## config.mk

```make
export PLATFORM = asap7
export DESIGN_NAME = vga_timing_gen_flat
export DESIGN_NICKNAME = d
export VERILOG_FILES = /design/src/rtl/vga_timing_gen_if.sv /design/src/rtl/vga_timing_gen.sv /design/src/flat_wrapper.sv
export SDC_FILE = /design/constraint.sdc
export NUM_CORES = 1
export LEC_CHECK = 0
export ABC_AREA = 1
export ABC_CLOCK_PERIOD_IN_PS = 580
export BUFFER_PORTS_ARGS = -buffer_cell BUFx4_ASAP7_75t_R
export CAP_MARGIN = 20
export CORE_MARGIN = 1
export CORE_UTILIZATION = 45
export CORNER = WC
export DETAILED_ROUTE_END_ITERATION = 7
export PLACE_DENSITY = 0.69
export SLEW_MARGIN = 20
export SYNTH_ARGS = -nofsm -noshare
export SYNTH_HDL_FRONTEND = slang
export SYNTH_SLANG_ARGS = --single-unit
```

## constraint.sdc

```tcl
# times in ps, capacitances in fF
create_clock -name vga_clk -period 580 [get_ports vga_clk]
set_clock_uncertainty 15 [all_clocks]
set_input_delay 116 -clock vga_clk [delete_from_list [all_inputs] [get_ports vga_clk]]
set_output_delay 116 -clock vga_clk [all_outputs]
set_load 1 [all_outputs]
```

## src/rtl/vga_timing_gen_if.sv

```systemverilog
// Raster timing bundle between the VGA timing generator and its consumers
// (sprite mappers, ROM pixel stages, DAC pin registers).
interface vga_timing_gen_if;
    logic       en;
    logic [9:0] DrawX;
    logic [9:0] DrawY;
    logic       blank;
    logic       line_start;
    logic       frame_start;
    logic       hs;
    logic       vs;
    logic       blank_d;
    logic       sync;

    // Timing generator: takes the pixel enable, drives the raster outputs.
    modport master (
        input  en,
        output DrawX, DrawY, blank, line_start, frame_start,
        output hs, vs, blank_d, sync
    );

    // Consumer: supplies the pixel enable, observes the raster.
    modport slave (
        output en,
        input  DrawX, DrawY, blank, line_start, frame_start,
        input  hs, vs, blank_d, sync
    );
endinterface

```

## src/rtl/vga_timing_gen.sv

```systemverilog
// VGA raster timing generator. Horizontal/vertical counters give the current
// pixel position with an undelayed visibility flag; hs/vs/blank_d pass through
// a PIPE_DLY-deep delay line so they line up with the mapper's pixel latency.
module vga_timing_gen #(
    parameter int H_ACTIVE = 640,
    parameter int H_FP     = 16,
    parameter int H_SYNC   = 96,
    parameter int H_BP     = 48,
    parameter int V_ACTIVE = 480,
    parameter int V_FP     = 10,
    parameter int V_SYNC   = 2,
    parameter int V_BP     = 33,
    parameter int SYNC_POL = 0,
    parameter int PIPE_DLY = 2
) (
    input  logic             vga_clk,
    input  logic             reset_n,
    vga_timing_gen_if.master vga
);

    localparam int H_TOTAL = H_ACTIVE + H_FP + H_SYNC + H_BP;
    localparam int V_TOTAL = V_ACTIVE + V_FP + V_SYNC + V_BP;

    // Counters are 10 bits wide, so neither total may exceed 1024.
    if (H_TOTAL > 1024 || V_TOTAL > 1024) begin : g_bad_total
        $error("vga_timing_gen: H_TOTAL/V_TOTAL must be <= 1024");
    end
    if (PIPE_DLY < 0 || PIPE_DLY > 7) begin : g_bad_dly
        $error("vga_timing_gen: PIPE_DLY must be in 0..7");
    end

    // Decode boundaries held at 11 bits: a sync window may end exactly at 1024.
    localparam logic [9:0]  H_LAST   = 10'(H_TOTAL - 1);
    localparam logic [9:0]  V_LAST   = 10'(V_TOTAL - 1);
    localparam logic [10:0] H_VIS    = 11'(H_ACTIVE);
    localparam logic [10:0] V_VIS    = 11'(V_ACTIVE);
    localparam logic [10:0] HS_BEG   = 11'(H_ACTIVE + H_FP);
    localparam logic [10:0] HS_END   = 11'(H_ACTIVE + H_FP + H_SYNC);
    localparam logic [10:0] VS_BEG   = 11'(V_ACTIVE + V_FP);
    localparam logic [10:0] VS_END   = 11'(V_ACTIVE + V_FP + V_SYNC);
    localparam logic        SYNC_ON  = (SYNC_POL != 0);
    // Idle stage contents: both syncs at their inactive level, not visible.
    localparam logic [2:0]  IDLE_STG = {~SYNC_ON, ~SYNC_ON, 1'b0};

    logic [9:0]  hc;
    logic [9:0]  vc;
    logic [10:0] hc_x;
    logic [10:0] vc_x;
    logic        vis;
    logic        hs_raw;
    logic        vs_raw;
    logic [2:0]  raw;
    logic [2:0]  dly_out;

    // Raster position: column advances on every enabled pixel, line on column wrap.
    always_ff @(posedge vga_clk or negedge reset_n) begin
        if (!reset_n) begin
            hc <= '0;
            vc <= '0;
        end else if (vga.en) begin
            if (hc == H_LAST) begin
                hc <= '0;
                vc <= (vc == V_LAST) ? '0 : vc + 10'd1;
            end else begin
                hc <= hc + 10'd1;
            end
        end
    end

    assign hc_x   = {1'b0, hc};
    assign vc_x   = {1'b0, vc};
    assign vis    = (hc_x < H_VIS) && (vc_x < V_VIS);
    assign hs_raw = ((hc_x >= HS_BEG) && (hc_x < HS_END)) ? SYNC_ON : ~SYNC_ON;
    assign vs_raw = ((vc_x >= VS_BEG) && (vc_x < VS_END)) ? SYNC_ON : ~SYNC_ON;
    assign raw    = {hs_raw, vs_raw, vis};

    if (PIPE_DLY == 0) begin : g_pass
        assign dly_out = raw;
    end else begin : g_pipe
        for (genvar gi = 0; gi < PIPE_DLY; gi++) begin : g_stage
            logic [2:0] d;
            logic [2:0] q;

            if (gi == 0) begin : g_first
                assign d = raw;
            end else begin : g_next
                assign d = g_stage[gi-1].q;
            end

            // One delay stage; freezes with the counters when en is low.
            always_ff @(posedge vga_clk or negedge reset_n) begin
                if (!reset_n) begin
                    q <= IDLE_STG;
                end else if (vga.en) begin
                    q <= d;
                end
            end
        end
        assign dly_out = g_stage[PIPE_DLY-1].q;
    end

    assign vga.DrawX       = hc;
    assign vga.DrawY       = vc;
    assign vga.blank       = vis;
    assign vga.line_start  = (hc == 10'd0) && vga.en;
    assign vga.frame_start = (hc == 10'd0) && (vc == 10'd0) && vga.en;
    assign vga.hs          = dly_out[2];
    assign vga.vs          = dly_out[1];
    assign vga.blank_d     = dly_out[0];
    assign vga.sync        = 1'b0;

endmodule
```

## src/flat_wrapper.sv

```systemverilog
// flat-port wrapper written by rule: the top's interface ports become plain ports
module vga_timing_gen_flat 
#(
    parameter int H_ACTIVE = 640,
    parameter int H_FP     = 16,
    parameter int H_SYNC   = 96,
    parameter int H_BP     = 48,
    parameter int V_ACTIVE = 480,
    parameter int V_FP     = 10,
    parameter int V_SYNC   = 2,
    parameter int V_BP     = 33,
    parameter int SYNC_POL = 0,
    parameter int PIPE_DLY = 2
)
  (vga_clk, reset_n, vga_en, vga_DrawX, vga_DrawY, vga_blank, vga_line_start, vga_frame_start, vga_hs, vga_vs, vga_blank_d, vga_sync);
  vga_timing_gen_if vga_i ();
  input  logic vga_clk;
  input  logic reset_n;
  input wire logic [$bits(vga_i.en)-1:0] vga_en;
  output wire logic [$bits(vga_i.DrawX)-1:0] vga_DrawX;
  output wire logic [$bits(vga_i.DrawY)-1:0] vga_DrawY;
  output wire logic [$bits(vga_i.blank)-1:0] vga_blank;
  output wire logic [$bits(vga_i.line_start)-1:0] vga_line_start;
  output wire logic [$bits(vga_i.frame_start)-1:0] vga_frame_start;
  output wire logic [$bits(vga_i.hs)-1:0] vga_hs;
  output wire logic [$bits(vga_i.vs)-1:0] vga_vs;
  output wire logic [$bits(vga_i.blank_d)-1:0] vga_blank_d;
  output wire logic [$bits(vga_i.sync)-1:0] vga_sync;
  assign vga_i.en = vga_en;
  assign vga_DrawX = vga_i.DrawX;
  assign vga_DrawY = vga_i.DrawY;
  assign vga_blank = vga_i.blank;
  assign vga_line_start = vga_i.line_start;
  assign vga_frame_start = vga_i.frame_start;
  assign vga_hs = vga_i.hs;
  assign vga_vs = vga_i.vs;
  assign vga_blank_d = vga_i.blank_d;
  assign vga_sync = vga_i.sync;
  vga_timing_gen #(.H_ACTIVE(H_ACTIVE), .H_FP(H_FP), .H_SYNC(H_SYNC), .H_BP(H_BP), .V_ACTIVE(V_ACTIVE), .V_FP(V_FP), .V_SYNC(V_SYNC), .V_BP(V_BP), .SYNC_POL(SYNC_POL), .PIPE_DLY(PIPE_DLY)) u_core (.vga_clk(vga_clk), .reset_n(reset_n), .vga(vga_i));
endmodule
```

==> results.py, run 1 <==
metrics = {
    "sta": {
        "setup-tns-final_ps": 0,
        "worst_slew_pin_slew_ps": 170,
        "finalCriticalPeriod_ps": 546,
        "setup-violations-final": 0,
        "rsz0062_at_grt": "no",
        "fin_ws_ps": 34.4,
        "slew_headroom_pct": 46.9,
        "timing.fmax_mhz": 1830,
        "slew_viol_final": 0,
        "min_period_over_period_pct": 94.1,
        "hold_viol": 0,
    },
    "synth": {
        "yosysSeqAreaShare_pct": 36.2,
        "synth_ff_type": "DFFASRHQNx1",
        "ys_ff_latch": 26,
        "syn_area_per_cell_um2": 0.143,
        "synthTopCellsByCount": "INVx1, DFFASRHQNx1, NOR2x1",
        "yosysMostFrequentCell": "INVx1",
        "async_flop_share_pct": 100,
        "yosys-top-cells-area": "DFFASRHQNx1, NOR2x1, NAND2x1",
        "synth_top_area_share_pct": 36.2,
        "ys_warn_count": 1,
        "syn_inst": 191,
        "synth_area_um2": 27.2,
        "yosys.area.top_type": "DFFASRHQNx1",
        "synth.distinct_cells": 34,
    },
    "critical_path": {
        "crit_start": "u_core.vga.DrawX[1]",
        "r2r_slack_ps": 176,
        "reg2reg_from": "u_core.vga.DrawX[5]",
        "criticalPathCategory": "flop to primary output",
        "cp_max_fo": 5,
        "crit_path_end_kind": "primary output",
        "r2r_end": "u_core.vga.DrawY[6]",
        "crit_path_end": "vga_frame_start",
        "required_ps": 449,
        "critPathLaunchType": "flop",
        "reg2regPathDepth": 7,
        "critical_path_arrival_ps": 415,
    },
    "route": {
        "drtAntennaViolNets": 0,
        "drt_iter0_drc": 21,
        "viasPerCell": 5.68,
        "drc": 0,
        "routed-via-count": 1716,
        "wire_per_inst_um": 1.50,
        "routed_wl_um": 452,
        "firstDrtPassIters": 2,
    },
    "layout": {
        "n_antenna_cell": 0,
        "area_delta_synth_final_pct": 20.1,
        "drive_above_1_share_pct": 33.3,
        "nNetsFinal": 250,
    },
    "clock_tree": {
        "cts_tree": "done",
        "cts-buffers-inserted": 3,
        "cts_resized": 0,
        "clock_latency_ps": 78,
        "cts_sinks": 26,
        "htreeDepth": 1,
        "clockBufferDepth": 2,
        "cts-root-buf": "BUFx2",
        "cts.clk_slew.worst_paths_ps": 71,
    },
    "global_route": {
        "grt_usage_pct": 6.13,
        "grt_pass1_vias": 1614,
        "grt_max_degree": 27,
        "grt_overflow": 0,
        "grt_pass1_wl_um": 768,
    },
    "run_status": {
        "outcome": "finished, final reports clean",
    },
    "placed_design": {
        "dp_slack_ps": 111,
        "dp_hpwl_um": 354,
        "gp_congestion": 0.543,
        "port_buffers": 28,
    },
    "job": {
        "cap_viol_max_count": 0,
    },
    "floorplan": {
        "die_x_um": 9.78,
        "io_pins": 30,
        "die_area_um2": 95.6,
        "fp.dieH_um": 9.78,
        "num_rows": 28,
        "initial_core_util_pct": 46.7,
        "coreArea_um2": 58.4,
    },
    "power_and_ir_drop": {
        "clockPowerShare_pct": 16.4,
        "p_comb_share_pct": 43.9,
        "p_sw_share_pct": 41.2,
        "ir_drop_v": 0.00107,
        "p_int_w": 0.0000762,
        "powerDensity_nw_per_um2": 3990,
        "power_w": 0.000130,
        "p_switching_w": 0.0000537,
        "p_leak_nw": 367,
        "power_frac_seq_pct": 39.7,
    },
    "hold_path": {
        "hp-class": "input port to asynchronous set/reset pin",
    },
}
==> worst min-delay path by stage <==
stage | start | to | slack (ps) | depth (start not counted)
finish | reset_n | u_core.vga.DrawY[3] | 26 | 1
CTS | reset_n | u_core.dly_out[0] | 26 | 1
global placement | u_core.g_pipe.g_stage[0].q[2] | u_core.g_pipe.g_stage[0].q[2] | 72 | 1
detailed placement | u_core.g_pipe.g_stage[0].q[1] | u_core.g_pipe.g_stage[0].q[1] | 74 | 1
global route | reset_n | u_core.dly_out[0] | 24 | 1
floorplan | reset_n | u_core.dly_out[1] | 58 | 0
==> power by group through the flow <==
stage          clock network (W)  logic (W)  registers (W)
6_report               0.0000214  0.0000572      0.0000517
2_1_floorplan                  0  0.0000446      0.0000516
5_1_grt                0.0000229  0.0000602      0.0000525
3_3_place_gp                   0  0.0000575      0.0000529
3_5_place_dp                   0  0.0000575      0.0000528
4_1_cts                0.0000218  0.0000578      0.0000518
==> worst max-delay path, stage by stage, from the launching register on <==
cell	delay (ps)
DFFASRHQNx1	140
AND2x2	51
AND2x2	29
AND3x2	44
AND3x1	37
BUFx4	35
==> logic make-up (layout without fill, tap and decap cells) <==
kind of cell	after synthesis	in the layout	share of synthesized area (%)
xor gates and xnor gates	8	8	4.71
and+or+nand+nor	89	89	38.8
other	2	27	0.321
AOI/OAI and AO/OA	26	26	10.8
DFF	26	26	36.2
buffers and inverters	40	70	9.15
==> state kept, by name (all words and copies together), names as in the netlist <==
name / flops
u_core.vga.DrawX: 10
u_core.vga.DrawY: 10
u_core.dly_out: 3
u_core.g_pipe.g_stage.q: 3
==> area by class of cell <==
cell class                 instances  area (um^2)
inverter                          35         1.75
clock buffer                       4        0.394
fill                             326         25.7
multi-input combinational        123         14.8
tap                               56         1.63
timing repair buffer              31         3.09
sequential                        26         9.86
tie                               27         1.18
==> what timing repair did <==
item,4_1_cts,5_1_grt
setup buffers,0,2
hold buffers,0,0
setup endpoints to repair,0,1
==> routing by layer <==
layer / vias up / wire, um / GRT usage [%]
M3: 78 / 222 / 12.3
M2: 954 / 182 / 14.0
M7: - / 0 / 0
M1: 667 / - / -
M4: 17 / 34 / 1.84
M6: 0 / 0 / 0
M5: 0 / 13 / 1.75
==> through the flow <==
stage | cells | cell area, um^2 | utilization (%) | hold slack [ps]
floorplan | 216 | 28.3 | - | 58.2
global placement | 296 | 32.1 | 55.1 | 72.4
detailed placement | 296 | 32.1 | 55.1 | 73.8
CTS | 300 | 32.5 | 55.7 | 26.5
global route | 302 | 32.7 | 56.0 | 23.9
finish | 302 | 32.7 | 56.0 | 26.2
==> placed cells by master, fill, tap and decap left out, types with 2 or more instances in the layout <==
cell type / n
NAND3x1: 5
INVx2: 3
NOR3x1: 4
DFFASRHQNx1: 26
INVx1: 28
AND2x2: 5
AOI21x1: 8
BUFx2: 5
XOR2x2: 7
NAND2x1: 18
OA21x2: 2
NAND2x2: 6
OR3x1: 3
AO21x1: 4
AND2x4: 2
OAI21x1: 10
NOR2x2: 10
AND3x1: 7
TIEHIx1: 26
AND4x1: 3
INVx3: 2
NAND3x2: 4
BUFx4: 28
AOI22x1: 2
NOR2x1: 19
No activity file was read; power rests on OpenSTA's default activity.
==> run 2, diff against run 1 <==
--- a/config.mk
+++ b/config.mk
@@ -14,6 +14,7 @@
 export CORNER = WC
 export DETAILED_ROUTE_END_ITERATION = 7
 export PLACE_DENSITY = 0.69
+export REMOVE_ABC_BUFFERS = 1
 export SLEW_MARGIN = 20
 export SYNTH_ARGS = -nofsm -noshare
 export SYNTH_HDL_FRONTEND = slang
==> run 2 against run 1 <==
Fmax down 0.89%. Sequential cell count unchanged. Critical path type unchanged. Clock power about the same. Combinational power down 4.7%. Non-clock buffer count unchanged. Largest cell class unchanged. Final cell count unchanged. Critical path depth up 2. Worst setup slack worse by 4.9 ps. Total power down 0.72%. Final area about the same. Die area unchanged. Register-to-register slack about the same.
==> results.py, run 2 (synthesized netlist as in run 1, its figures left out) <==
metrics = {
    "route": {
        "drc": 0,
        "routed-via-count": 1719,
        "firstDrtPassIters": 2,
        "drtAntennaViolNets": 0,
        "viasPerCell": 5.69,
        "wire_per_inst_um": 1.45,
        "drt_iter0_drc": 18,
        "routed_wl_um": 439,
    },
    "global_route": {
        "grt_usage_pct": 5.92,
        "grt_pass1_vias": 1636,
        "grt_overflow": 0,
        "grt_pass1_wl_um": 742,
        "grt_max_degree": 27,
    },
    "critical_path": {
        "critPathLaunchType": "flop",
        "critical_path_arrival_ps": 420,
        "cp_max_fo": 4,
        "crit_path_end_kind": "primary output",
        "required_ps": 449,
        "criticalPathCategory": "flop to primary output",
    },
    "sta": {
        "whs_ps": 27.3,
        "setup-tns-final_ps": 0,
        "min_period_over_period_pct": 94.9,
        "fin_ws_ps": 29.5,
        "setup-violations-final": 0,
        "worst_slew_pin_slew_ps": 123,
        "rsz0062_at_grt": "no",
        "finalCriticalPeriod_ps": 551,
        "slew_headroom_pct": 61.5,
        "timing.fmax_mhz": 1820,
        "hold_viol": 0,
        "slew_viol_final": 0,
    },
    "clock_tree": {
        "cts.clk_slew.worst_paths_ps": 69,
        "clockBufferDepth": 2,
        "cts-buffers-inserted": 3,
        "htreeDepth": 1,
        "cts_tree": "done",
        "cts-root-buf": "BUFx2",
        "clock_latency_ps": 76,
        "cts_sinks": 26,
    },
    "power_and_ir_drop": {
        "power_w": 0.000129,
        "p_leak_nw": 366,
        "powerDensity_nw_per_um2": 3960,
        "ir_drop_v": 0.00103,
    },
    "floorplan": {
        "initial_core_util_pct": 46.7,
        "coreArea_um2": 58.4,
        "num_rows": 28,
        "die_x_um": 9.78,
        "fp.dieH_um": 9.78,
        "io_pins": 30,
        "die_area_um2": 95.6,
    },
    "layout": {
        "multi_input_area_um2": 14.8,
        "area_delta_synth_final_pct": 20.0,
        "n_antenna_cell": 0,
        "final_cell_mix": "INVx1, BUFx4, DFFASRHQNx1, TIEHIx1, NOR2x1",
        "nNetsFinal": 250,
        "fillers": 333,
        "drive_above_1_share_pct": 33.3,
        "seq_area_um2": 9.86,
        "finalNonFillerCells": 302,
    },
    "placed_design": {
        "gp_congestion": 0.534,
        "port_buffers": 28,
        "dp_cells": 296,
        "dp_hpwl_um": 347,
        "dp_slack_ps": 110,
    },
    "run_status": {
        "outcome": "finished, final reports clean",
    },
    "hold_path": {
        "hp-class": "input port to asynchronous set/reset pin",
    },
    "job": {
        "cap_viol_max_count": 0,
    },
}
[run 2: cell count changes in the layout (fill, tap and decap cells not counted)]
cell | before | now
BUFx2 | 5 | 6
BUFx3 | 1 | 0
[run 2: path summary, 6_finish.rpt]
path	from	endpoint	cells after the start	slack, ps
max in group asynchronous	reset_n	u_core.g_pipe.g_stage[0].q[1]	1	457
worst max-delay path	u_core.vga.DrawY[5]	vga_frame_start	7	29
worst min-delay path	reset_n	u_core.vga.DrawX[5]	1	27
min in group vga_clk	vga_en	u_core.vga.DrawX[1]	2	57
worst min register to register	u_core.g_pipe.g_stage[0].q[2]	u_core.g_pipe.g_stage[0].q[2]	1	71
worst max register to register	u_core.vga.DrawX[5]	u_core.vga.DrawY[6]	6	176
[run 2: per-layer routing]
| layer | share of wire [%] | GRT usage [%] | wire (um) | vias to the layer above |
|---|---|---|---|---|
| M7 | 0 | 0 | 0 | - |
| M5 | 2.5 | 1.48 | 11 | 0 |
| M2 | 43 | 14.2 | 189 | 975 |
| M3 | 49 | 11.8 | 215 | 60 |
| M4 | 5.2 | 1.30 | 23 | 17 |
| M6 | 0 | 0 | 0 | 0 |
| M1 | - | - | - | 667 |
[run 2: repair_timing]
action / 4_1_cts / 5_1_grt
setup buffers: 0 / 2
resized for setup: 0 / 0
setup endpoints to repair: 0 / 1
hold buffers: 0 / 0
[run 2: critical path, stage by stage, from the launching register on]
cell         delay, ps
DFFASRHQNx1        131
BUFx2               48
NAND2x1             19
NOR2x1              23
NAND2x1             39
INVx1               20
AND3x1              26
BUFx4               38
[run 2: layout make-up]
cell class	instances	share of cell area [%]
multi-input cells	123	45.3
inverters	35	5.35
repair buffers	31	9.41
clock buffers	4	1.20
flip-flops and latches	26	30.2
well taps	56	5.00
tie cells	27	3.61
[run 2: through the flow]
stage	cell area (um^2)	utilization, %
finish	32.7	56.0
global route	32.7	56.0
detailed placement	32.1	55.1
floorplan	27.6	-
global placement	32.1	55.1
CTS	32.5	55.7
[run 2: report_power, final]
group	switching, W	internal [W]
Clock	0.0000126	0.00000874
Combinational	0.0000276	0.0000267
Sequential	0.0000131	0.0000404
Total	0.0000532	0.0000758
==> run 3, diff against run 2 <==
--- a/config.mk
+++ b/config.mk
@@ -7,7 +7,7 @@
 export LEC_CHECK = 0
 export ABC_AREA = 1
 export ABC_CLOCK_PERIOD_IN_PS = 580
-export BUFFER_PORTS_ARGS = -buffer_cell BUFx4_ASAP7_75t_R
+export BUFFER_PORTS_ARGS = -buffer_cell BUFx2_ASAP7_75t_R
 export CAP_MARGIN = 20
 export CORE_MARGIN = 1
 export CORE_UTILIZATION = 45
==> run 3 against run 2 <==
Non-clock buffer count is 2 lower. Worst setup slack lost 4.5 ps. Core utilization down 1.9 points. Sequential power barely moved. Largest cell class unchanged.
==> results.py, run 3 (synthesized netlist as in run 1, its figures left out) <==
metrics = {
    "floorplan": {
        "fp.dieH_um": 9.78,
        "io_pins": 30,
        "initial_core_util_pct": 46.7,
        "coreArea_um2": 58.4,
        "die_x_um": 9.78,
        "die_area_um2": 95.6,
        "num_rows": 28,
    },
    "global_route": {
        "grt_pass1_vias": 1621,
        "grt_pass1_wl_um": 735,
        "grt_max_degree": 27,
        "grt_overflow": 0,
        "grt_usage_pct": 5.89,
    },
    "sta": {
        "finalCriticalPeriod_ps": 555,
        "setup-tns-final_ps": 0,
        "slew_viol_final": 0,
        "min_period_over_period_pct": 95.7,
        "rsz0062_at_grt": "no",
        "fin_ws_ps": 24.9,
        "worst_slew_pin_slew_ps": 189,
        "slew_headroom_pct": 40.8,
        "timing.fmax_mhz": 1800,
        "hold_viol": 0,
        "setup-violations-final": 0,
        "whs_ps": 48.1,
    },
    "placed_design": {
        "dp_hpwl_um": 351,
        "dp_cells": 296,
        "port_buffers": 28,
        "gp_congestion": 0.521,
        "dp_slack_ps": 121,
    },
    "route": {
        "routed_wl_um": 433,
        "drtAntennaViolNets": 0,
        "viasPerCell": 5.60,
        "drt_iter0_drc": 9,
        "wire_per_inst_um": 1.45,
        "drc": 0,
        "routed-via-count": 1674,
        "firstDrtPassIters": 3,
    },
    "layout": {
        "layout.cells.most_common": "BUFx2",
        "finalNonFillerCells": 299,
        "final_cell_mix": "BUFx2, INVx1, DFFASRHQNx1, TIEHIx1, NOR2x1",
        "n_antenna_cell": 0,
        "drive_above_1_share_pct": 32.5,
        "nNetsFinal": 248,
        "area_delta_synth_final_pct": 15.8,
    },
    "power_and_ir_drop": {
        "ir_drop_v": 0.00100,
        "powerDensity_nw_per_um2": 3820,
        "p_leak_nw": 322,
    },
    "run_status": {
        "outcome": "finished, final reports clean",
    },
    "hold_path": {
        "hp-class": "input port to flop",
    },
    "clock_tree": {
        "cts-buffers-inserted": 3,
        "cts.clk_slew.worst_paths_ps": 67,
        "cts_tree": "done",
        "htreeDepth": 1,
        "ctsHoldBuffers": 0,
        "cts_setup_buffers": 0,
        "cts-root-buf": "BUFx2",
        "clock_latency_ps": 75,
        "cts_sinks": 26,
        "cts_resized": 0,
        "clockBufferDepth": 2,
    },
    "critical_path": {
        "crit_path_end_kind": "primary output",
        "cp_max_fo": 5,
        "critical_path_arrival_ps": 424,
        "required_ps": 449,
        "critPathLaunchType": "flop",
        "criticalPathCategory": "flop to primary output",
    },
    "job": {
        "cap_viol_max_count": 0,
    },
}
run 3: cell count changes in the layout (fill, tap and decap cells not counted):
cell,change
BUFx2,+26
BUFx4,-28
BUFx8,-1
run 3: final timing paths:
kind	cells past startpoint	end	slack [ps]	startpoint
worst max-delay path	6	vga_blank	25	u_core.vga.DrawY[5]
max in group asynchronous	1	u_core.dly_out[1]	409	reset_n
worst min register to register	1	u_core.g_pipe.g_stage[0].q[2]	71	u_core.g_pipe.g_stage[0].q[2]
worst min-delay path	2	u_core.vga.DrawX[1]	48	vga_en
worst max register to register	6	u_core.vga.DrawY[6]	179	u_core.vga.DrawX[5]
min in group asynchronous	1	u_core.g_pipe.g_stage[0].q[0]	49	reset_n
run 3: worst max-delay path, stage by stage (launching register included):
cell and delay (ps):
DFFASRHQNx1 137, NOR2x2 50, NAND3x1 36, INVx1 26, OR3x1 54, INVx1 17, BUFx2 28
run 3: power by group:
| group | internal [W] | leakage (nW) | switching [W] |
|---|---|---|---|
| Combinational | 0.0000228 | 258 | 0.0000276 |
| Sequential | 0.0000404 | 61.3 | 0.0000131 |
| Clock | 0.00000422 | 2.83 | 0.0000120 |
run 3: stage by stage:
| step | cell area, um^2 | total power (W) | util, % |
|---|---|---|---|
| after detailed placement | 31.3 | 0.000106 | 53.7 |
| after global routing | 31.6 | 0.000126 | 54.0 |
| after floorplan | 27.6 | 0.0000934 | - |
| after CTS | 31.6 | 0.000122 | 54.0 |
| after global placement | 31.3 | 0.000106 | 53.7 |
| final | 31.6 | 0.000120 | 54.0 |
run 3: cell type report:
cell class | instances | area [um^2]
fillers | 315 | 26.8
multi-input cells | 123 | 14.8
flip-flops and latches | 26 | 9.86
repair buffers | 29 | 2.11
inverters | 35 | 1.75
well taps | 56 | 1.63
tie cells | 27 | 1.18
clock buffers | 3 | 0.219
run 3: routing by layer:
metal  wire (um)  global-route usage (%)  vias to the layer above
M7             0                       0                        -
M6             0                       0                        0
M5            12                    1.66                        0
M4            25                    1.42                       18
M3           203                    11.4                       70
M2           192                    14.2                      924
M1             -                       -                      662
